File: src/rtl/pixel_draw_engine.sv
// Drawing engine for vga_adapter: scans pixel / filled rect / outline / clear-screen
// in raster order, emitting one registered (x, y, colour, plot) write per clock.
module pixel_draw_engine #(
    parameter int X_RES   = 160,
    parameter int Y_RES   = 120,
    parameter int XW      = 8,
    parameter int YW      = 7,
    parameter int COLOR_W = 3
) (
    input  logic               clk,
    input  logic               reset,
    input  logic               start,
    input  logic [1:0]         mode,
    input  logic [XW-1:0]      x0,
    input  logic [YW-1:0]      y0,
    input  logic [XW-1:0]      x1,
    input  logic [YW-1:0]      y1,
    input  logic [COLOR_W-1:0] color_in,
    output logic [XW-1:0]      x_out,
    output logic [YW-1:0]      y_out,
    output logic [COLOR_W-1:0] color_out,
    output logic               plot,
    output logic               busy,
    output logic               done
);

    typedef enum logic [1:0] {IDLE, LOAD, DRAW, DONE} state_t;

    localparam logic [1:0]    M_PIXEL   = 2'b00;
    localparam logic [1:0]    M_CLEAR   = 2'b10;
    localparam logic [1:0]    M_OUTLINE = 2'b11;
    localparam logic [XW-1:0] XMAX = XW'(X_RES - 1);
    localparam logic [YW-1:0] YMAX = YW'(Y_RES - 1);
    localparam logic [XW-1:0] XONE = XW'(1);
    localparam logic [YW-1:0] YONE = YW'(1);

    state_t               state_q;
    logic                 armed_q;
    logic [1:0]           mode_q;
    logic [COLOR_W-1:0]   col_q, col_d;
    logic [XW-1:0]        xl_q, xh_q, cx_q, xl_d, xh_d, nx_d, xa, xb;
    logic [YW-1:0]        yl_q, yh_q, cy_q, yl_d, yh_d, ny_d, ya, yb;
    logic                 last_d, edge_d;

    // Clamp and order the requested corners; only consumed in LOAD.
    always_comb begin
        xa    = (x0 > XMAX) ? XMAX : x0;
        xb    = (x1 > XMAX) ? XMAX : x1;
        ya    = (y0 > YMAX) ? YMAX : y0;
        yb    = (y1 > YMAX) ? YMAX : y1;
        col_d = color_in;
        xl_d  = (xa < xb) ? xa : xb;
        xh_d  = (xa < xb) ? xb : xa;
        yl_d  = (ya < yb) ? ya : yb;
        yh_d  = (ya < yb) ? yb : ya;
        if (mode == M_PIXEL) begin
            xl_d = xa;
            xh_d = xa;
            yl_d = ya;
            yh_d = ya;
        end else if (mode == M_CLEAR) begin
            xl_d  = '0;
            xh_d  = XMAX;
            yl_d  = '0;
            yh_d  = YMAX;
            col_d = '0;
        end
    end

    // Next scan position and whether it lies on the rectangle border.
    always_comb begin
        last_d = (cx_q == xh_q) && (cy_q == yh_q);
        nx_d   = (cx_q == xh_q) ? xl_q : cx_q + XONE;
        ny_d   = (cx_q == xh_q) ? cy_q + YONE : cy_q;
        edge_d = (nx_d == xl_q) || (nx_d == xh_q) || (ny_d == yl_q) || (ny_d == yh_q);
    end

    always_ff @(posedge clk or negedge reset) begin
        if (!reset) begin
            state_q   <= IDLE;
            armed_q   <= 1'b1;
            mode_q    <= '0;
            col_q     <= '0;
            xl_q      <= '0;
            xh_q      <= '0;
            yl_q      <= '0;
            yh_q      <= '0;
            cx_q      <= '0;
            cy_q      <= '0;
            x_out     <= '0;
            y_out     <= '0;
            color_out <= '0;
            plot      <= 1'b0;
            busy      <= 1'b0;
            done      <= 1'b0;
        end else begin
            case (state_q)
                IDLE: begin
                    plot <= 1'b0;
                    done <= 1'b0;
                    if (!start) begin
                        armed_q <= 1'b1;
                    end else if (armed_q) begin
                        armed_q <= 1'b0;
                        busy    <= 1'b1;
                        state_q <= LOAD;
                    end
                end
                LOAD: begin
                    // First pixel is presented during the first DRAW cycle; it is
                    // always a corner, so it plots in every mode.
                    mode_q    <= mode;
                    col_q     <= col_d;
                    xl_q      <= xl_d;
                    xh_q      <= xh_d;
                    yl_q      <= yl_d;
                    yh_q      <= yh_d;
                    cx_q      <= xl_d;
                    cy_q      <= yl_d;
                    x_out     <= xl_d;
                    y_out     <= yl_d;
                    color_out <= col_d;
                    plot      <= 1'b1;
                    state_q   <= DRAW;
                end
                DRAW: begin
                    if (last_d) begin
                        plot    <= 1'b0;
                        done    <= 1'b1;
                        state_q <= DONE;
                    end else begin
                        cx_q      <= nx_d;
                        cy_q      <= ny_d;
                        x_out     <= nx_d;
                        y_out     <= ny_d;
                        color_out <= col_q;
                        plot      <= (mode_q != M_OUTLINE) || edge_d;
                    end
                end
                default: begin
                    done    <= 1'b0;
                    busy    <= 1'b0;
                    plot    <= 1'b0;
                    if (!start) armed_q <= 1'b1;
                    state_q <= IDLE;
                end
            endcase
        end
    end

endmodule

File: config.mk
export PLATFORM = asap7
export DESIGN_NAME = pixel_draw_engine
export DESIGN_NICKNAME = d
export VERILOG_FILES = /design/src/rtl/pixel_draw_engine.sv
export SDC_FILE = /design/constraint.sdc
export NUM_CORES = 1
export LEC_CHECK = 0
export ABC_AREA = 1
export BUFFER_PORTS_ARGS = -buffer_cell BUFx2_ASAP7_75t_R
export CAP_MARGIN = 10
export CELL_PAD_IN_SITES_DETAIL_PLACEMENT = 1
export CELL_PAD_IN_SITES_GLOBAL_PLACEMENT = 1
export CORE_MARGIN = 1
export CORE_UTILIZATION = 45
export CORNER = WC
export DETAILED_ROUTE_END_ITERATION = 10
export PLACE_DENSITY = 0.8
export SYNTH_ARGS = -nofsm -noshare
export SYNTH_HDL_FRONTEND = slang
export SYNTH_SLANG_ARGS = --single-unit
File: constraint.sdc
# times in ps, capacitances in fF
create_clock -name clk -period 755 [get_ports clk]
set_input_delay 0 -clock clk [delete_from_list [all_inputs] [get_ports clk]]
set_output_delay 0 -clock clk [all_outputs]
set_load 1 [all_outputs]
==> impl_metrics.csv, run 1 <==
group,metric,value,unit
placed_design,gpl.final_weighted_congestion,0.575,
sta,rsz0062_at_grt,"no",
drt,drt_wl_total,2000,um
grt,pin_count_of_the_biggest_net_entering_global_routing,46,
drt,routedWlPerCell,2.02,um
job,maxCapViolations,0,
final_layout,insertedDiodeCount,0,
logic_synthesis,post_synth_num_cell_types,33,
floorplan,initial_core_util,0.457,
critical_path,worstSetupEndpointType,"register",
critical_path,worst_r2r_startpoint,"cx_q[0]",
logic_synthesis,seq_area_frac_synth,0.255,
cts,root_buffer,"BUFx4",
final_layout,layout_common_cells,"112 x INVx1, 107 x BUFx2, 85 x NOR2x1, 79 x NAND2x1",
worst_hold_path,min_path_type,"primary input to register",
sta,final_min_period_over_clock_period,0.945,
sta,fin_worst_skew,6.35,ps
floorplan,die_width,16.0,um
drt,drt_iter0_drc,135,
drt,via_count,6526,
floorplan,die_boundary_height,16.0,um
logic_synthesis,cells_after_synthesis,737,
cts,htree_levels,3,
power,cellPowerDensity,5860,nW/um^2
cts,worst_skew_pair.late_latency,93,ps
critical_path,crit_type,"register to register",
logic_synthesis,syn_area,87.7,sq um
critical_path,critPathLaunchType,"register",
grt,grtUsagem2,0.230,
sta,max_slew_violation_count,0,
logic_synthesis,synth-warning-count,1,
final_layout,area.growth.synth_to_final,13.5,%
power,p_leak,938,nW
cts,cts-root-to-sink-buffers,2,
drt,drc,0,
final_layout,most_common_cell_after_layout_fill_and_taps_aside,"INVx1",
grt,via_count_of_the_first_global_routing_pass,6479,
placed_design,placement.io_buffers,58,
drt,antenna_violating_nets_post_route,0,
final_layout,post_route_cells_drive_above_1_share,0.281,
worst_hold_path,whs_path_depth,5,
grt,all_layer_global_routing_usage,0.0976,
cts,tritoncts,"done",
floorplan,floorplan.core_area,192,sq um
grt,grt_busiest_layer,"M2",
cts,clkSlewWorstSetupHoldPaths,32,ps
cts,clock-sinks,59,
logic_synthesis,synth_area_per_cell,0.119,sq um
power,report.power.total,584,uW
grt,grt_overflow_total,0,
floorplan,number_of_i_o_pins,59,
floorplan,die_area,255,sq um
drt,drt_pre_antenna_iters,3,
drt,detail_route.vias_per_cell,6.60,
power,power.ir.vdd_worst,0.00157,V
floorplan,floorplan.rows,51,
critical_path,cp_data_required_time,817,ps
worst_hold_path,hold_path_startpoint,"y1[2]",
critical_path,reg2reg_depth,10,
critical_path,cp.arrival,776,ps
logic_synthesis,postSynthRegisterBits,59,
final_layout,regArea,22.4,sq um
grt,first_pass_grt_wire_length,3250,um
final_layout,fillers,1460,
sta,max_freq,1400,MHz
run_status,status,"completed",
critical_path,critical_path.max_fanout,20,
critical_path,startpoint,"cx_q[0]",
sta,relative_max_transition_margin,0.320,
sta,totalNegativeSetupSlack,0,ps
sta,slew_at_the_pin_closest_to_its_max_slew_limit,218,ps
final_layout,footprint_of_the_multi_input_gates,56.5,sq um
sta,finalSetupViolations,0,
final_layout,nets,920,
grt,grt.m4_usage,0.0207,
cts,cts_buffers,9,
placed_design,dp_hpwl,1550,um
grt,groute.layer.m3.usage,0.202,
sta,period_minus_slack,714,ps
sta,finalHoldViolCount,0,
power breakdown:
group	internal, mW	leakage [nW]	switching, mW
registers	0.115	138	0.0402
clock network	0.0271	29.1	0.0303
logic	0.169	771	0.201
total	0.311	938	0.272
flip-flops by register name, indices dropped and copies added, names as in the netlist:
signal and flops:
xl_q 8, busy 1, yh_q 7, cx_q 8, armed_q 1, plot 1
state_q 2, col_q 3, xh_q 8, cy_q 7, mode_q 2, yl_q 7
color_out 3, done 1
cell usage after synthesis:
| master | count | area share |
|---|---|---|
| NOR2x2 | 3 | 0.0050 |
| AO21x1 | 71 | 0.071 |
| INVx2 | 2 | 0.0013 |
| BUFx3 | 4 | 0.0040 |
| XNOR2x2 | 8 | 0.015 |
| XOR2x2 | 37 | 0.068 |
| NAND2x2 | 8 | 0.013 |
| AND5x1 | 1 | 0.0013 |
| OA21x2 | 11 | 0.013 |
| INVx1 | 113 | 0.056 |
| AOI22x1 | 9 | 0.015 |
| AO32x1 | 2 | 0.0027 |
| XOR2x1 | 2 | 0.0040 |
| BUFx6f | 7 | 0.012 |
| NOR3x1 | 4 | 0.0073 |
| BUFx4f | 2 | 0.0027 |
| TIEHIx1 | 1 | 0.00050 |
| NAND3x1 | 19 | 0.035 |
| BUFx12f | 2 | 0.0060 |
| AND2x2 | 48 | 0.048 |
| DFFASRHQNx1 | 59 | 0.25 |
| AO31x2 | 1 | 0.0027 |
| XNOR2x1 | 7 | 0.014 |
| BUFx2 | 20 | 0.017 |
| NAND2x1 | 79 | 0.079 |
| OAI22x1 | 3 | 0.0050 |
| OAI21x1 | 71 | 0.094 |
| AOI21x1 | 35 | 0.047 |
| INVx3 | 2 | 0.0017 |
| OR3x1 | 5 | 0.0050 |
| NOR2x1 | 85 | 0.085 |
| MAJx2 | 1 | 0.0015 |
| AND3x1 | 15 | 0.015 |
metrics by stage:
stage           util  instances  area, sq um  worst slack (ps)  hold slack [ps]
6_report       0.519        989         99.6              41.4            0.994
5_1_grt        0.519        989         99.6              14.9             2.53
4_1_cts        0.519        988         99.5              45.7            0.390
3_5_place_dp   0.492        927         94.5              54.6             21.7
3_3_place_gp   0.492        927         94.5              70.8             21.1
2_1_floorplan      -        795         90.3               206            -42.8
area by class of cell:
| cell class | count | share of cell area |
|---|---|---|
| Clock buffer | 11 | 0.0130 |
| Clock inverter | 5 | 0.00424 |
| Inverter | 117 | 0.0524 |
| Multi-Input combinational cell | 525 | 0.568 |
| Sequential cell | 59 | 0.225 |
| Tap cell | 102 | 0.0299 |
| Tie cell | 59 | 0.0259 |
| Timing Repair Buffer | 111 | 0.0824 |
worst paths after layout:
kind | endpoint | slack [ps]
min | yh_q[2] | 1
max in group asynchronous | cx_q[1] | 654
max | cx_q[2] | 41
min reg2reg | col_q[0] | 104
min in group asynchronous | xl_q[1] | 20
max reg2reg | cx_q[2] | 41
worst max-delay path, stage by stage (launching register included):
cell and delay [ps]:
DFFASRHQNx1 144, XNOR2x1 57, NAND2x2 27, NOR2x2 43, NAND2x2 70, NOR3x1 42
AO21x1 49, NAND2x2 79, INVx3 85, AO21x1 54, OAI21x1 20
repair_timing:
| action | in CTS | in global routing |
|---|---|---|
| hold buffers | 45 | 1 |
| endpoints found under the hold margin | 67 | 1 |
| setup buffers | 0 | 0 |
routing by layer:
metal	vias to the layer above	routed length [um]
M1	2545	-
M2	3676	784
M3	270	1010
M4	35	163
M5	0	37
M6	0	0
M7	-	0
kinds of logic (layout without fill, tap and decap cells):
logic type / count (synthesis) / after routing / synth area share
buffers and inverters: 152 / 244 / 0.100
DFF: 59 / 59 / 0.255
and+or+nand+nor: 267 / 267 / 0.293
adders and majority gates: 1 / 1 / 0.00150
other: 1 / 59 / 0.000499
AOI/OAI and AO/OA: 203 / 203 / 0.250
xor gates and xnor gates: 54 / 54 / 0.100
Power figures use the tool's default switching activity.
==> inputs of run 2 (changes only) <==
Settings changed: CORE_ASPECT_RATIO set to 1.75.
==> impl_metrics.csv, run 2 (synthesized netlist as in run 1, its figures left out) <==
group,metric,value,unit
drt,drt_pre_antenna_iters,4,
final_layout,area.growth.synth_to_final,14.7,%
final_layout,postLayoutCoreUtil,0.523,
floorplan,die_boundary_height,20.5,um
cts,cts-hold-fix-buffers,44,
critical_path,cp_data_required_time,815,ps
final_layout,layout_common_cells,"112 x INVx1, 107 x BUFx2, 85 x NOR2x1, 79 x NAND2x1",
critical_path,worst_path_dominant_cell_family,"simple AND/OR/NAND/NOR gates",
job,maxCapViolations,0,
final_layout,reg_top3,"cx_q x8, xh_q x8, xl_q x8",
cts,worst_skew_pair.late_latency,91,ps
critical_path,critical_path.most_common_cell,"NAND2x2",
drt,antenna_violating_nets_post_route,0,
final_layout,nets,918,
floorplan,floorplan.core_area,192,sq um
drt,drt_iter0_drc,60,
final_layout,post_route_cells_drive_above_1_share,0.278,
floorplan,floorplan.rows,68,
placed_design,gpl.final_weighted_congestion,0.543,
sta,relative_max_transition_margin,0.300,
critical_path,critPathLaunchType,"register",
floorplan,die_width,12.6,um
grt,pin_count_of_the_biggest_net_entering_global_routing,46,
grt,grt_overflow_total,0,
grt,all_layer_global_routing_usage,0.0967,
critical_path,cp.buffers_inverters,1,
critical_path,worstSetupEndpointType,"register",
sta,finalHoldViolCount,0,
cts,post_cts_setup_repair_bufs,0,
sta,slew_at_the_pin_closest_to_its_max_slew_limit,224,ps
critical_path,timing.critical_path.slowest_stage_cell,"DFFASRHQNx1",
cts,clock-sinks,59,
drt,wl_m3,1170,um
cts,root_buffer,"BUFx4",
floorplan,die_area,257,sq um
drt,route.m4.wl,91,um
placed_design,dp.cells,961,
cts,cts_buffers,9,
cts,tritoncts,"done",
grt,first_pass_grt_wire_length,3210,um
sta,max_slew_violation_count,0,
sta,final_min_period_over_clock_period,0.883,
cts,htree_levels,3,
power,report.power.total,587,uW
drt,wl_m2,654,um
run_status,status,"completed",
power,power.ir.vdd_worst,0.00201,V
power,cellPowerDensity,5830,nW/um^2
worst_hold_path,min_path_type,"primary input to register",
placed_design,placement.io_buffers,58,
floorplan,initial_core_util,0.456,
power,p_leak,942,nW
floorplan,number_of_i_o_pins,59,
drt,drc,0,
critical_path,critical-path-max-stage-delay,145,ps
final_layout,finalNonFillerCells,1020,
sta,max_freq,1500,MHz
sta,finalSetupViolations,0,
drt,via_count,6467,
sta,totalNegativeSetupSlack,0,ps
critical_path,crit_type,"register to register",
sta,fin_worst_skew,6.38,ps
sta,period_minus_slack,666,ps
drt,routedWlPerCell,1.92,um
final_layout,most_common_cell_after_layout_fill_and_taps_aside,"INVx1",
placed_design,dp_hpwl,1600,um
grt,via_count_of_the_first_global_routing_pass,6510,
critical_path,cp.arrival,726,ps
final_layout,fillers,1447,
critical_path,critical_path.max_fanout,19,
critical_path,cp_cell_sequence,"XNOR2x1 -> NAND2x2 -> NOR2x2 -> NAND2x2 -> NOR3x1 -> AO21x1 -> NAND2x2 -> INVx3 -> AO21x1 -> OAI21x1",
drt,drt_wl_total,1960,um
drt,detail_route.vias_per_cell,6.34,
cts,clkSlewWorstSetupHoldPaths,30,ps
final_layout,insertedDiodeCount,0,
cts,cts-root-to-sink-buffers,2,
sta,rsz0062_at_grt,"no",
==> run 2: cell types whose count changed in the layout (fill, tap and decap cells not counted), sizes merged <==
cell	delta
INV	-5
BUF	+2
==> run 2: report_power, final <==
part | switching, mW | internal [mW]
Combinational | 0.199 | 0.169
Clock | 0.0262 | 0.0351
Sequential | 0.0409 | 0.115
Total | 0.266 | 0.319
==> run 2: worst min-delay path, delay by kind of cell <==
kind,cells,cell delay [ps]
and+or+nand+nor,1,19
AOI/OAI and AO/OA,2,42
buffers and inverters,3,56
==> run 2: final timing paths <==
path,startpoint,to,slack [ps],cells past startpoint
worst max-delay path,cx_q[0],cx_q[2],89,10
worst min-delay path,x0[3],xh_q[3],4,6
worst max register to register,cx_q[0],cx_q[2],89,10
worst min register to register,col_q[2],col_q[2],107,2
max in group asynchronous,reset,armed_q,664,5
min in group asynchronous,reset,cx_q[3],8,5
==> run 2: metrics by stage <==
stage	setup WS [ps]	instance area [sq um]	hold slack (ps)
global placement	110	95.5	21.6
global route	67.5	101	2.06
CTS	95.1	101	0.921
detailed placement	98.3	95.5	20.4
finish	88.5	101	3.56
floorplan	206	90.3	-42.8
==> run 2: per-layer routing <==
layer  GRT usage  vias up  share of wire
M7             0        -              0
M1             -     2541              -
M6             0        0              0
M4        0.0131       48          0.046
M5        0.0237        0          0.024
M3         0.234      231           0.59
M2         0.190     3647           0.33
==> run 2: cell type report <==
| type | instances | area (sq um) | share of cell area |
|---|---|---|---|
| Clock buffer | 15 | 1.85 | 0.0184 |
| Inverter | 117 | 5.22 | 0.0519 |
| Multi-Input combinational cell | 525 | 56.5 | 0.562 |
| Sequential cell | 59 | 22.4 | 0.222 |
| Tap cell | 136 | 3.97 | 0.0394 |
| Tie cell | 59 | 2.58 | 0.0256 |
| Timing Repair Buffer | 109 | 8.12 | 0.0807 |
==> inputs of run 3 (changes only) <==
Settings changed: CORE_UTILIZATION 45 to 28, PLACE_DENSITY 0.8 to 0.55, SETUP_SLACK_MARGIN set to 50.0, SLEW_MARGIN set to 20.
==> impl_metrics.csv, run 3 (synthesized netlist as in run 1, its figures left out) <==
group,metric,value,unit
sta,whs,3.86,ps
grt,via_count_of_the_first_global_routing_pass,6076,
drt,route.m4.wl,81,um
cts,root_buffer,"BUFx8",
critical_path,cp_cell_sequence,"XNOR2x1 -> NAND2x2 -> NOR2x2 -> NAND2x2 -> NOR3x1 -> AO21x1 -> NAND2x2 -> INVx3 -> AO21x1 -> OAI22x1",
job,maxCapViolations,0,
floorplan,die_width,15.4,um
placed_design,dp_hpwl,1720,um
critical_path,cp_data_required_time,795,ps
floorplan,floorplan.core_area,310,sq um
cts,htree_levels,3,
critical_path,worstSetupEndpointType,"register",
sta,finalHoldViolCount,0,
cts,tritoncts,"done",
drt,detail_route.vias_per_cell,5.87,
cts,clock-sinks,59,
power,cellPowerDensity,5820,nW/um^2
critical_path,worst_path_dominant_cell_family,"simple AND/OR/NAND/NOR gates",
floorplan,floorplan.rows,86,
sta,period_minus_slack,663,ps
final_layout,stdcell_area,101,sq um
grt,grt_overflow_total,0,
critical_path,critical-path-max-stage-delay,139,ps
drt,drc,0,
cts,post_cts_setup_repair_bufs,0,
final_layout,reg_top3,"cx_q x8, xh_q x8, xl_q x8",
worst_hold_path,min_path_type,"primary input to register",
sta,fin_worst_skew,3.50,ps
final_layout,area.growth.synth_to_final,14.6,%
run_status,status,"completed",
cts,clkSlewWorstSetupHoldPaths,19,ps
final_layout,most_common_cell_after_layout_fill_and_taps_aside,"INVx1",
drt,wl_m3,1180,um
critical_path,critical_path.most_common_cell,"NAND2x2",
critical_path,crit_type,"register to register",
sta,totalNegativeSetupSlack,0,ps
placed_design,detailed_place.area,96.7,sq um
sta,final_min_period_over_clock_period,0.878,
placed_design,gpl.final_weighted_congestion,0.533,
critical_path,timing.critical_path.slowest_stage_cell,"DFFASRHQNx1",
drt,routedWlPerCell,2.03,um
placed_design,placement.io_buffers,58,
grt,all_layer_global_routing_usage,0.0693,
sta,slew_at_the_pin_closest_to_its_max_slew_limit,233,ps
sta,relative_max_transition_margin,0.273,
floorplan,die_boundary_height,25.4,um
drt,wl_m2,798,um
floorplan,die_area,391,sq um
power,power.ir.vdd_worst,0.00151,V
cts,cts-root-to-sink-buffers,2,
cts,cts-hold-fix-buffers,24,
final_layout,insertedDiodeCount,0,
final_layout,finalNonFillerCells,1035,
drt,drt_iter0_drc,72,
critical_path,r2r_setup_slack,92,ps
sta,max_slew_violation_count,0,
floorplan,initial_core_util,0.283,
grt,first_pass_grt_wire_length,3300,um
power,p_leak,929,nW
sta,rsz0062_at_grt,"no",
sta,finalSetupViolations,0,
cts,worst_skew_pair.late_latency,76,ps
cts,cts_buffers,9,
drt,antenna_violating_nets_post_route,0,
drt,drt_pre_antenna_iters,2,
sta,max_freq,1510,MHz
critical_path,critPathLaunchType,"register",
drt,via_count,6074,
placed_design,dp.cells,999,
floorplan,number_of_i_o_pins,59,
final_layout,nets,900,
grt,pin_count_of_the_biggest_net_entering_global_routing,46,
critical_path,critical_path.max_fanout,19,
critical_path,cp.buffers_inverters,1,
final_layout,post_route_cells_drive_above_1_share,0.261,
drt,drt_wl_total,2100,um
critical_path,cp.arrival,704,ps
final_layout,layout_common_cells,"112 x INVx1, 88 x BUFx2, 85 x NOR2x1, 79 x NAND2x1",
==> run 3: layer usage <==
metal | share of wire | GRT usage | vias up
M1 | - | - | 2502
M6 | 0 | 0 | 0
M5 | 0.020 | 0.0178 | 0
M7 | 0 | 0 | -
M4 | 0.039 | 0.0137 | 25
M2 | 0.38 | 0.143 | 3403
M3 | 0.56 | 0.158 | 144
==> run 3: final cells by class <==
class                   instances  area [sq um]
clock buffers                  12          2.00
fillers                      1884           209
repair buffers                 91          6.81
tie cells                      59          2.58
flip-flops and latches         59          22.4
multi-input cells             525          56.5
well taps                     172          5.02
inverters                     117          5.22
==> run 3: power breakdown <==
part           total, mW  internal [mW]  switching, mW  leakage [nW]
Combinational      0.364          0.165          0.198           753
Clock             0.0652         0.0394         0.0257          37.2
Sequential         0.156          0.116         0.0401           138
==> run 3: path summary, 6_finish.rpt <==
path                       startpoint   endpoint  cells past startpoint
max                           cx_q[0]    cy_q[6]                     10
min                           mode[0]  mode_q[0]                      3
max reg2reg                   cx_q[0]    cy_q[6]                     10
min reg2reg                   yh_q[6]    yh_q[6]                      1
max in group asynchronous       reset    cx_q[6]                      5
min in group asynchronous       reset    armed_q                      5
==> run 3: stage by stage <==
| step | setup slack (ps) | util | total power, mW |
|---|---|---|---|
| global placement | 96.9 | 0.312 | 0.522 |
| global route | 61.3 | 0.325 | 0.616 |
| finish | 91.7 | 0.325 | 0.585 |
| CTS | 86.2 | 0.325 | 0.592 |
| floorplan | 206 | - | 0.480 |
| detailed placement | 86.9 | 0.312 | 0.523 |
==> run 3: worst reg2reg max path: stages (launching register included) <==
cell,delay (ps)
DFFASRHQNx1,139
XNOR2x1,57
NAND2x2,26
NOR2x2,43
NAND2x2,69
NOR3x1,39
AO21x1,45
NAND2x2,62
INVx3,76
AO21x1,52
OAI22x1,21
